--- src/rtl/reset_sequencer.sv ---
// Board-level reset generator: merges POR, PLL lock, debounced key and software
// request into NCH active-high resets released in ascending order after a hold.
module reset_sequencer #(
   parameter int NCH             = 3,
   parameter int HOLD_CYCLES     = 1024,
   parameter int STAGGER_CYCLES  = 16,
   parameter int DEBOUNCE_CYCLES = 65536,
   parameter int KEY_ACTIVE_LOW  = 1,
   parameter int SYNC_STAGES     = 2
) (
   input  logic           clock,
   input  logic           reset,
   input  logic           pll_locked,
   input  logic           key,
   input  logic           sw_reset_req,
   input  logic           cause_clr,
   output logic [NCH-1:0] rst_o,
   output logic [NCH-1:0] rst_n_o,
   output logic           busy,
   output logic [2:0]     cause_o
);

   if (NCH < 1 || HOLD_CYCLES < 1 || STAGGER_CYCLES < 1 ||
       DEBOUNCE_CYCLES < 1 || SYNC_STAGES < 2) begin : g_param_check
      $fatal(1, "reset_sequencer: illegal parameter value");
   end

   localparam logic [1:0] S_ASSERT  = 2'd0;
   localparam logic [1:0] S_HOLD    = 2'd1;
   localparam logic [1:0] S_RELEASE = 2'd2;
   localparam logic [1:0] S_RUN     = 2'd3;

   localparam logic KEY_IDLE = (KEY_ACTIVE_LOW != 0) ? 1'b1 : 1'b0;

   localparam int CNT_MAX = (HOLD_CYCLES > STAGGER_CYCLES) ? HOLD_CYCLES : STAGGER_CYCLES;
   localparam int CW      = $clog2(CNT_MAX + 1);
   localparam int DBW     = $clog2(DEBOUNCE_CYCLES + 1);

   localparam logic [CW-1:0]  HOLD_LAST = CW'(HOLD_CYCLES - 1);
   localparam logic [CW-1:0]  STAG_LAST = CW'(STAGGER_CYCLES - 1);
   localparam logic [DBW-1:0] DB_LAST   = DBW'(DEBOUNCE_CYCLES - 1);

   logic [SYNC_STAGES-1:0] pll_sync_q;
   logic [SYNC_STAGES-1:0] key_sync_q;
   logic                   pll_sync;
   logic                   key_pressed_sync;

   logic [DBW-1:0] db_cnt;
   logic           key_db;
   logic           key_accept;
   logic           key_db_next;

   logic [1:0]     state;
   logic [CW-1:0]  cnt;
   logic [NCH-1:0] rst_q;
   logic [NCH-1:0] rst_shift;
   logic           seen_run;
   logic           src;

   logic           cause_en;
   logic [2:0]     cause_set;
   logic [2:0]     cause_q;

   always_ff @(posedge clock or posedge reset) begin
      if (reset) begin
         pll_sync_q <= '0;
         key_sync_q <= {SYNC_STAGES{KEY_IDLE}};
      end else begin
         pll_sync_q <= {pll_sync_q[SYNC_STAGES-2:0], pll_locked};
         key_sync_q <= {key_sync_q[SYNC_STAGES-2:0], key};
      end
   end

   assign pll_sync         = pll_sync_q[SYNC_STAGES-1];
   assign key_pressed_sync = key_sync_q[SYNC_STAGES-1] ^ KEY_IDLE;

   assign key_accept  = (key_pressed_sync != key_db) && (db_cnt == DB_LAST);
   assign key_db_next = key_accept ? key_pressed_sync : key_db;

   always_ff @(posedge clock or posedge reset) begin
      if (reset) begin
         db_cnt <= '0;
         key_db <= 1'b0;
      end else if (key_pressed_sync == key_db || key_accept) begin
         db_cnt <= '0;
         key_db <= key_db_next;
      end else begin
         db_cnt <= db_cnt + DBW'(1);
      end
   end

   assign src = ~pll_sync | key_db | sw_reset_req;

   // Channels release in ascending order, so a left shift of the all-ones
   // vector clears exactly the next channel; the sequence ends when it is empty.
   assign rst_shift = rst_q << 1;

   always_ff @(posedge clock or posedge reset) begin
      if (reset) begin
         state    <= S_ASSERT;
         cnt      <= '0;
         rst_q    <= '1;
         seen_run <= 1'b0;
      end else if (src) begin
         state <= S_ASSERT;
         cnt   <= '0;
         rst_q <= '1;
      end else begin
         case (state)
            S_ASSERT: begin
               state <= S_HOLD;
               cnt   <= '0;
            end
            S_HOLD, S_RELEASE: begin
               if (cnt == ((state == S_HOLD) ? HOLD_LAST : STAG_LAST)) begin
                  cnt   <= '0;
                  rst_q <= rst_shift;
                  if (rst_shift == '0) begin
                     state    <= S_RUN;
                     seen_run <= 1'b1;
                  end else begin
                     state <= S_RELEASE;
                  end
               end else begin
                  cnt <= cnt + CW'(1);
               end
            end
            default: begin
               cnt <= '0;
            end
         endcase
      end
   end

   // PLL loss only counts once a full sequence has completed; the other
   // causes also count once the FSM has left ASSERT for the first time.
   assign cause_en  = (state != S_ASSERT) || seen_run;
   assign cause_set = {sw_reset_req & cause_en, ~pll_sync & seen_run, key_db_next & cause_en};

   always_ff @(posedge clock or posedge reset) begin
      if (reset) begin
         cause_q <= '0;
      end else begin
         cause_q <= (cause_clr ? 3'b000 : cause_q) | cause_set;
      end
   end

   assign rst_o   = rst_q;
   assign rst_n_o = ~rst_q;
   assign busy    = |rst_q;
   assign cause_o = cause_q;

endmodule

--- config.mk ---
export PLATFORM = ihp-sg13g2
export DESIGN_NAME = reset_sequencer
export DESIGN_NICKNAME = d
export VERILOG_FILES = /design/src/rtl/reset_sequencer.sv
export SDC_FILE = /design/constraint.sdc
export NUM_CORES = 1
export LEC_CHECK = 0
export ABC_CLOCK_PERIOD_IN_PS = 1450
export BUFFER_PORTS_ARGS = -buffer_cell sg13g2_buf_1
export CAP_MARGIN = 20
export CORE_MARGIN = 25
export CORE_UTILIZATION = 55
export CTS_CLUSTER_SIZE = 7
export DETAILED_ROUTE_END_ITERATION = 6
export MAX_ROUTING_LAYER = Metal4
export PLACE_DENSITY_LB_ADDON = 0.3
export SKIP_CTS_REPAIR_TIMING = 1
export SLEW_MARGIN = 20
export SYNTH_ARGS = -nofsm -noshare
export SYNTH_HDL_FRONTEND = slang
export SYNTH_SLANG_ARGS = --single-unit
--- constraint.sdc ---
create_clock -name clock -period 1.45 [get_ports clock]
set_clock_uncertainty 0.15 [all_clocks]
set_input_delay 0.0725 -clock clock [delete_from_list [all_inputs] [get_ports clock]]
set_output_delay 0.0725 -clock clock [all_outputs]
set_load 0.05 [all_outputs]
==> summary.txt, run 1 <==
Status
  • Outcome: complete, no violations

Synthesis
  • Top FF cell, synth: dfrbpq_1
  • Netlist Area Pre-Place: roughly 3400 sq um
  • Mapped Nets: 185
  • Share of Yosys cell area claimed by the top area cell type: between 60% and 70%
  • Cell accounting for the most synthesized area: dfrbpq_1
  • Top post-synthesis cells by area: dfrbpq_1, nor2_1, xnor2_1, xor2_1, nand2_1
  • Register bit total from synthesis: 42
  • Mean post-synth cell area: 18.9 sq um
  • Yosys cell types: 23
  • Syn Inst Count: roughly 180
  • Yosys warnings: 1
  • Register area share after synthesis: 60.8%

Worst setup path
  • Kind of end point of the critical path: register
  • Buffer and inverter count on the worst path: 0
  • Crit path max-delay family: simple AND/OR/NAND/NOR gates
  • Internal reg-to-reg setup slack: 130 ps
  • Critical Path Fanout Max: 7
  • Worst Setup Start Kind: register
  • Setup CP Type: reg2reg
  • Slowest cell on the critical path: dfrbpq_1
  • Required @ worst endpoint: 1400 ps
  • Critical path cell sequence: nand4_1 > or2_1 > a21oi_2 > nand2_1 > mux2_1
  • Arrival time at the worst endpoint: 1280 ps
  • CP max stage delay: between 200 and 250 ps

Power
  • Total power: 2130 uW
  • Max VDD drop: 0.00236 V
  • Static Leak: 0.143 uW
  • Pwr/cell area: 555 nW/um^2

Clocking
  • Sink Count: 42
  • Clk slew on worst S/H paths: 40 ps
  • Longest Clk Path Bufs: 2
  • CTS root buffer: buf_4
  • CTS H-Tree Depth: 3
  • CTS tree: done
  • Total CTS buffers: 9
  • Clock Latency Late Sink: 220 ps

Placement
  • Area after DPL: about 3600 sq um
  • Dpl cells: 206
  • PortBufs: 15
  • Routability-driven placement congestion ratio: 0.578
  • Dpl hpwl: around 3700 um

STA
  • Pins over their fanout limit: 0
  • # setup viols final: 0
  • Tmin final: approximately 1300 ps
  • Relative slew slack: between 90% and 100%
  • Fin. Hold Viols: 0
  • TNS Setup: 0 ps
  • RSZ-0062 raised after global routing: no
  • Worst slew pin tran: 231 ps
  • Max-slew violations: 0
  • Worst hold margin: 41.4 ps
  • Crit share post-route: 91.1%
  • Max Fclk: 757 MHz

Routing
  • Iter 0 DRT Violations: 45
  • Number of detailed-route iterations in the first pass: 4
  • Drt drc: 0
  • Overall routed net length: ~4800 um
  • WL per Instance: 21.1 um
  • Vias: 1280
  • DR vias/cell: 5.66
  • Detail Route Antenna Nets: 0

Layout
  • Fin cells: 226
  • Most common cell after layout, fill and taps aside: dfrbpq_1
  • N_diodes: 0
  • Most frequent cells in the layout: dfrbpq_1, nor2_1, buf_1, inv_1, nand2_1
  • Share of cells above drive strength 1: ~6.2%
  • Finished Cell Area: roughly 3800 sq um
  • Seq. cell area: 2060 sq um
  • Fin nets: 228
  • Fillers: 286
  • Area Overhead vs Synth: 13.5%
  • Footprint of the multi-input gates: 1260 sq um

Die
  • Tapcell Cnt: 0
  • Chip width: 128 um
  • Row cnt: 20
  • Die Ht: 128 um
  • Core area: 5880 sq um
  • Initial core utilization: 57.6%
  • Die Footprint: approximately 16000 sq um
  • # IOs: 16

Global routing
  • Gr usage total: 6.10%
  • First-pass GRT wire length: 7930 um
  • Antenna violations before repair: 0
  • Grt ovf: 0
  • Vias in the first global route: 1339
  • Largest net degree at the start of global routing: 9

Run
  • Max-cap violations: 0

Worst hold path
  • Hold Crit Class: reg2reg
==> sequential cells by signal, indices dropped and copies added, names as in the netlist, 2 cells and up <==
register    cells
state           2
db_cnt         17
cause_o         3
key_sync_q      2
cnt            11
rst_o           3
pll_sync_q      2
==> worst paths after layout <==
path	end	depth (start not counted)	startpoint
worst max-delay path	rst_o[2]	5	cnt[0]
worst min-delay path	key_sync_q[1]	0	key_sync_q[0]
worst max register to register	rst_o[2]	5	cnt[0]
worst min register to register	key_sync_q[1]	0	key_sync_q[0]
max in group asynchronous	seen_run	5	reset
min in group asynchronous	cnt[8]	3	reset
==> logic make-up after synthesis <==
group | Yosys count | share of synthesized area [%]
AOI/OAI and AO/OA | 8 | 2.84
xor gates and xnor gates | 26 | 11.2
buffers and inverters | 13 | 2.20
DFF | 42 | 60.8
muxes | 3 | 1.61
and+or+nand+nor | 87 | 21.4
==> metrics by stage <==
stage | utilization (%) | worst slack [ps]
floorplan | - | 122
global placement | 60.9 | 160
detailed placement | 60.9 | 88.6
CTS | 63.7 | 75.9
global route | 65.3 | 24.5
finish | 65.3 | 130
==> layer usage <==
metal,vias up,share of wire (%),global-route usage (%),routed length [um]
Metal2,543,58,12.5,2790
Metal3,30,38,5.92,1840
Metal4,0,3.1,0,149
Metal5,-,0,-,0
Metal1,707,-,-,-
==> power breakdown <==
part           internal, uW  switching, uW
Combinational          22.2           35.1
Clock                   240            249
Sequential             1580           7.65
==> area by class of cell <==
class                           instances  area share, %
Clock buffer                            9           3.40
Multi-Input combinational cell        124           32.9
Timing Repair Buffer                   34           7.70
Sequential cell                        42           53.6
Inverter                               11           1.56
Clock inverter                          6          0.851
==> worst reg2reg max path, stage delays in order (launching register included) <==
cell and delay, ps:
dfrbpq_1 240, nand4_1 220, or2_1 170, a21oi_2 150, nand2_1 120, mux2_1 160
==> Yosys cell counts, types with 3 or more instances <==
master,number
dfrbpq_1,42
nor2_1,38
nand2_1,15
xnor2_1,13
xor2_1,13
inv_1,11
nand3_1,9
nand4_1,5
nor3_1,5
nand2b_1,4
a21o_1,3
mux2_1,3
nor2b_1,3
Note: power is estimated with default switching activity, not from simulation.
==> inputs of run 2 (changes only) <==
--- a/config.mk
+++ b/config.mk
@@ -5,11 +5,11 @@
 export SDC_FILE = /design/constraint.sdc
 export NUM_CORES = 1
 export LEC_CHECK = 0
-export ABC_CLOCK_PERIOD_IN_PS = 1450
+export ABC_CLOCK_PERIOD_IN_PS = 1550
 export BUFFER_PORTS_ARGS = -buffer_cell sg13g2_buf_1
 export CAP_MARGIN = 20
 export CORE_MARGIN = 25
-export CORE_UTILIZATION = 55
+export CORE_UTILIZATION = 45
 export CTS_CLUSTER_SIZE = 7
 export DETAILED_ROUTE_END_ITERATION = 6
 export MAX_ROUTING_LAYER = Metal4
==> constraint.sdc (replaced) <==
create_clock -name clock -period 1.55 [get_ports clock]
set_clock_uncertainty 0.15 [all_clocks]
set_input_delay 0.0775 -clock clock [delete_from_list [all_inputs] [get_ports clock]]
set_output_delay 0.0775 -clock clock [all_outputs]
set_load 0.05 [all_outputs]
==> run 2 against run 1 <==
Sequential cell count unchanged. Critical path depth unchanged. Count of clock-buffer cells in the layout unchanged. Register-to-register slack improved by 70 ps. First-iteration DRC count increased by 24%. Routed wire length decreased by 3.2%. Clock power decreased by 4.5%. Design area decreased by 1.2%. Sequential power decreased by 6%. Final cell count decreased by 1.3%.
==> summary.txt, run 2 (synthesis gave the netlist of run 1 again) <==
Status
  • Outcome: complete, no violations

Clocking
  • Total CTS buffers: 9 (unchanged)
  • CTS tree: done
  • Clk slew on worst S/H paths: 40 ps (about the same)
  • Sink Count: 42 (unchanged)
  • Longest Clk Path Bufs: 2 (unchanged)
  • CTS H-Tree Depth: 3 (unchanged)
  • CTS root buffer: buf_4
  • Clock Latency Late Sink: 230 ps (about the same)

Layout
  • Area Overhead vs Synth: 12.1%
  • Fin nets: 225 (-1.3%)
  • Share of cells above drive strength 1: 4.93% (-1.3 points)
  • Top Registers: db_cnt: 17 flops, cnt: 11 flops
  • Register with the most flip-flops: db_cnt
  • N_diodes: 0 (unchanged)
  • Fillers: 385 (+35%)
  • Max FFs per register: 17 (unchanged)
  • Most common cell after layout, fill and taps aside: dfrbpq_1
  • Most frequent cells in the layout: dfrbpq_1, nor2_1, buf_1, inv_1, nand2_1

Routing
  • Drt drc: 0 (unchanged)
  • Vias: 1273 (-0.55%)
  • Detail Route Antenna Nets: 0 (unchanged)
  • DR vias/cell: 5.71 (+0.79%)
  • Iter 0 DRT Violations: 56 (+24%)
  • WL per Instance: 20.7 um (-1.9%)
  • Number of detailed-route iterations in the first pass: 4 (unchanged)
  • Overall routed net length: 4620 um (-3.2%)

Worst setup path
  • Required @ worst endpoint: 1500 ps (+100 ps)
  • Critical path cell sequence: nand4_1 > or2_1 > a21oi_2 > nand2_1 > mux2_1
  • Arrival time at the worst endpoint: 1300 ps (+20 ps)
  • Internal reg-to-reg setup slack: 200 ps (+70 ps)
  • Reg2reg start: cnt[1]
  • R2R Path End: rst_o[1]
  • R2R depth: 5 (unchanged)
  • Worst Setup Start Kind: register
  • Kind of end point of the critical path: register
  • Worst setup path end: rst_o[1]
  • CP max stage delay: 260 ps (+20 ps)
  • Slowest cell on the critical path: nand4_1
  • Crit path launch: cnt[1]
  • Setup CP Type: reg2reg
  • Critical Path Fanout Max: 7 (unchanged)

STA
  • Worst slew pin tran: 294 ps (+63.2 ps)
  • RSZ-0062 raised after global routing: no
  • Tmin final: 1350 ps (+27.6 ps)
  • Max-slew violations: 0 (unchanged)
  • Relative slew slack: 88.3% (-2.5 points)
  • Setup WS post-layout: 202 ps (+72.4 ps)
  • Fin. Hold Viols: 0 (unchanged)
  • TNS Setup: 0 ps (unchanged)
  • Crit share post-route: 87.0% (-4.1 points)
  • Max Fclk: 742 MHz (-2.0%)
  • Pins over their fanout limit: 0 (unchanged)
  • # setup viols final: 0 (unchanged)

Global routing
  • Grt ovf: 0 (unchanged)
  • Vias in the first global route: 1406 (+5.0%)
  • Antenna violations before repair: 0 (unchanged)
  • First-pass GRT wire length: 7880 um (-0.64%)
  • Gr usage total: 5.33% (-0.77 points)
  • Largest net degree at the start of global routing: 9 (unchanged)

Placement
  • Setup WS pre-CTS: 214 ps (+125 ps)
  • Routability-driven placement congestion ratio: 0.538 (-7.0%)
  • Dpl hpwl: 3530 um (-4.7%)
  • PortBufs: 15 (unchanged)

Die
  • Core area: 7150 sq um (+22%)
  • Die Footprint: 18700 sq um (+13%)
  • Chip width: 137 um (+6.4%)
  • # IOs: 16 (unchanged)
  • Tapcell Cnt: 0 (unchanged)
  • Row cnt: 22 (+10%)
  • Initial core utilization: 47.4% (-10 points)
  • Die Ht: 137 um (+6.4%)

Power
  • Seq pwr share: 74.1% (-0.3 points)
  • Max VDD drop: 0.00244 V (+3.5%)
  • Net Sw Frac: 14.1% (+0.42 points)
  • Comb pwr share: 2.6% (about the same)
  • Clock power share: 23.3% (+0.4 points)
  • Static Leak: 0.226 uW (+58%)
  • Internal power: 1720 uW (-6.6%)
  • Pwr/cell area: 527 nW/um^2 (-5.0%)
  • P_sw: 282 uW (-3.2%)

Run
  • Max-cap violations: 0 (unchanged)

Worst hold path
  • Hold Crit Class: in2async
-- run 2: layout make-up --
type | count | area, sq um | share of cell area, %
clock buffers | 9 | 131 | 3.44
clock inverters | 6 | 32.7 | 0.861
inverters | 11 | 59.9 | 1.58
multi-input cells | 124 | 1250 | 33.0
flip-flops and latches | 42 | 2060 | 54.2
repair buffers | 31 | 261 | 6.89
-- run 2: worst min path at each step --
| stage | from | endpoint | slack (ps) | cells after the start |
|---|---|---|---|---|
| 6_report | reset | db_cnt[11] | 10 | 2 |
| 5_1_grt | reset | db_cnt[11] | 40 | 2 |
| 4_1_cts | pll_locked | pll_sync_q[0] | -230 | 1 |
| 3_5_place_dp | pll_locked | pll_sync_q[0] | 10 | 1 |
| 3_3_place_gp | pll_locked | pll_sync_q[0] | 10 | 1 |
| 2_1_floorplan | pll_locked | pll_sync_q[0] | -40 | 0 |
-- run 2: stage by stage --
stage               util, %  cell area [sq um]  power, uW  hold WS, ps  instances
floorplan                 -               3380       1530        -40.3        179
global placement       49.9               3570       1540         14.6        204
detailed placement     49.9               3570       1550         14.8        204
CTS                    52.2               3730       2010         -229        219
global route           53.1               3790       2060         43.6        223
finish                 53.1               3790       2000         10.6        223
-- run 2: layer usage --
layer   vias to the layer above  wire [um]  track usage [%]
Metal1                      702          -                -
Metal2                      544       2520             9.61
Metal3                       27       2010             6.14
Metal4                        0         96                0
Metal5                        -          0                -
-- run 2: power groups by stage --
stage                     Sequential [uW]  Clock [uW]  Combinational [uW]
after floorplan                      1500           0                26.7
after CTS                            1480         483                46.8
after detailed placement             1500           0                46.3
after global placement               1500           0                44.3
final                                1480         467                51.5
after global routing                 1480         522                58.2
-- run 2: worst max-delay path: cells and delay by family, from the launching register on --
kind | cells | cell delay (ps)
flops | 1 | 220
simple gates | 3 | 570
mux | 1 | 160
compound gates | 1 | 140
==> inputs of run 3 (changes only) <==
--- a/config.mk
+++ b/config.mk
@@ -9,7 +9,7 @@
 export BUFFER_PORTS_ARGS = -buffer_cell sg13g2_buf_1
 export CAP_MARGIN = 20
 export CORE_MARGIN = 25
-export CORE_UTILIZATION = 45
+export CORE_UTILIZATION = 30
 export CTS_CLUSTER_SIZE = 7
 export DETAILED_ROUTE_END_ITERATION = 6
 export MAX_ROUTING_LAYER = Metal4
==> run 3 against run 2 <==
Worst setup slack got worse by 43 ps. Critical endpoint is now db_cnt[15]. First-iteration DRC count increased by 3.6%. Global-route usage decreased by 1.3 points. Critical path depth unchanged. The run now ends with negative hold slack unresolved. Final cell count decreased by 0.45%. Sequential power about the same. Core utilization decreased by 18 points. Highest routed layer unchanged. Worst hold slack got worse by 12 ps. Largest power group unchanged.
==> summary.txt, run 3 (synthesis gave the netlist of run 1 again) <==
Clocking
  • CTS tree: done
  • Total CTS buffers: 9 (unchanged)
  • CTS H-Tree Depth: 3 (unchanged)
  • Sink Count: 42 (unchanged)
  • CTS root buffer: buf_4
  • Longest Clk Path Bufs: 2 (unchanged)
  • Clock Latency Late Sink: 220 ps (about the same)
  • Clk slew on worst S/H paths: 40 ps (about the same)

Status
  • Outcome: finished with violations
  • Failing checks: negative hold slack

STA
  • TNS Setup: 0 ps (unchanged)
  • Fin. Hold Viols: 1 (+1)
  • RSZ-0062 raised after global routing: no
  • Crit share post-route: 89.7% (+2.8 points)
  • Worst hold margin: -1.35 ps (-11.9 ps)
  • Max-slew violations: 0 (unchanged)
  • Tmin final: 1390 ps (+42.8 ps)
  • Pins over their fanout limit: 0 (unchanged)
  • Relative slew slack: 88.2% (about the same)
  • # setup viols final: 0 (unchanged)
  • Max Fclk: 719 MHz (-3.1%)
  • Setup WS post-layout: 159 ps (-42.8 ps)
  • Worst slew pin tran: 296 ps (+1.79 ps)

Placement
  • Dpl hpwl: 3400 um (-3.7%)
  • Setup WS pre-CTS: 139 ps (-74.3 ps)
  • Routability-driven placement congestion ratio: 0.598 (+11%)
  • PortBufs: 15 (unchanged)

Layout
  • Seq. cell area: 2060 sq um (unchanged)
  • Footprint of the multi-input gates: 1250 sq um (unchanged)
  • Fillers: 705 (+83%)
  • Fin nets: 224 (-0.44%)
  • Register with the most flip-flops: db_cnt
  • N_diodes: 0 (unchanged)
  • Share of cells above drive strength 1: 5.41% (+0.47 points)
  • Top Registers: db_cnt: 17 flops, cnt: 11 flops
  • Most frequent cells in the layout: dfrbpq_1, nor2_1, buf_1, inv_1, nand2_1
  • Max FFs per register: 17 (unchanged)
  • Area Overhead vs Synth: 12.2% (about the same)
  • Most common cell after layout, fill and taps aside: dfrbpq_1

Global routing
  • Gr usage total: 4.03% (-1.3 points)
  • Vias in the first global route: 1357 (-3.5%)
  • Grt ovf: 0 (unchanged)
  • Largest net degree at the start of global routing: 9 (unchanged)
  • First-pass GRT wire length: 7780 um (-1.2%)
  • Antenna violations before repair: 0 (unchanged)

Routing
  • Iter 0 DRT Violations: 58 (+3.6%)
  • Overall routed net length: 4460 um (-3.5%)
  • DR vias/cell: 5.47 (-4.2%)
  • WL per Instance: 20.1 um (-3.1%)
  • Metal4 Routed Length: 8 um (-92%)
  • Detail Route Antenna Nets: 0 (unchanged)
  • Vias: 1214 (-4.6%)
  • Drt drc: 0 (unchanged)
  • Metal3 Routed Length: 2160 um (+7.7%)
  • Number of detailed-route iterations in the first pass: 4 (unchanged)
  • Metal2 WL: 2290 um (-9.1%)

Worst setup path
  • Required @ worst endpoint: 1510 ps (about the same)
  • Arrival time at the worst endpoint: 1350 ps (+50 ps)
  • Reg2reg start: db_cnt[0]
  • R2R depth: 5 (unchanged)
  • Internal reg-to-reg setup slack: 160 ps (-40 ps)
  • R2R Path End: db_cnt[15]
  • Worst Setup Start Kind: register
  • Setup CP Type: reg2reg
  • Kind of end point of the critical path: register
  • Critical Path Fanout Max: 5 (-2)

Power
  • Pwr/cell area: 524 nW/um^2 (-0.53%)
  • Total power: 1990 uW (-0.43%)
  • Max VDD drop: 0.00444 V (+82%)
  • Static Leak: 0.447 uW (+98%)

Die
  • Tapcell Cnt: 0 (unchanged)
  • Die Footprint: 24400 sq um (+31%)
  • Die Ht: 156 um (+14%)
  • Initial core utilization: 31.4% (-16 points)
  • Row cnt: 27 (+23%)
  • # IOs: 16 (unchanged)
  • Chip width: 156 um (+14%)
  • Core area: 10800 sq um (+51%)

Worst hold path
  • Hold Crit Class: in2async

Run
  • Max-cap violations: 0 (unchanged)
-- run 3: worst max path at each step --
stage	start	endpoint	slack, ps	depth (start not counted)
after CTS	db_cnt[0]	db_cnt[15]	140	5
after detailed placement	db_cnt[0]	db_cnt[15]	140	5
final	db_cnt[0]	db_cnt[15]	160	5
after global routing	db_cnt[0]	db_cnt[15]	20	5
after floorplan	db_cnt[0]	db_cnt[15]	220	5
after global placement	db_cnt[0]	db_cnt[15]	220	5
-- run 3: layout make-up --
| cell class | instances | share of cell area (%) |
|---|---|---|
| flip-flops and latches | 42 | 54.2 |
| multi-input cells | 124 | 33.0 |
| repair buffers | 30 | 6.98 |
| clock buffers | 9 | 3.44 |
| inverters | 11 | 1.58 |
| clock inverters | 6 | 0.860 |
-- run 3: metrics by stage --
| stage | hold WS [ps] | cell area, sq um | std cells | util, % |
|---|---|---|---|---|
| 2_1_floorplan | -40.3 | 3380 | 179 | - |
| 3_3_place_gp | 15.2 | 3550 | 202 | 33.0 |
| 3_5_place_dp | 16.7 | 3550 | 202 | 33.0 |
| 4_1_cts | -230 | 3720 | 217 | 34.5 |
| 5_1_grt | 1.90 | 3800 | 222 | 35.2 |
| 6_report | -1.35 | 3800 | 222 | 35.2 |
-- run 3: metal layers --
| metal | up-vias | GRT usage, % | part of all wire, % |
|---|---|---|---|
| Metal1 | 697 | - | - |
| Metal2 | 514 | 6.99 | 51 |
| Metal3 | 3 | 4.85 | 48 |
| Metal4 | 0 | 0 | 0.18 |
| Metal5 | - | - | 0 |
-- run 3: critical path: stages (launching register included) --
cell,delay [ps]
dfrbpq_1,230
nand4_1,250
nor4_1,320
nand3_1,150
xor2_1,120
nor2_1,50
-- run 3: power breakdown --
group | internal, uW | switching (uW)
clock network | 224 | 232
registers | 1470 | 7.01
logic | 20.7 | 32.3
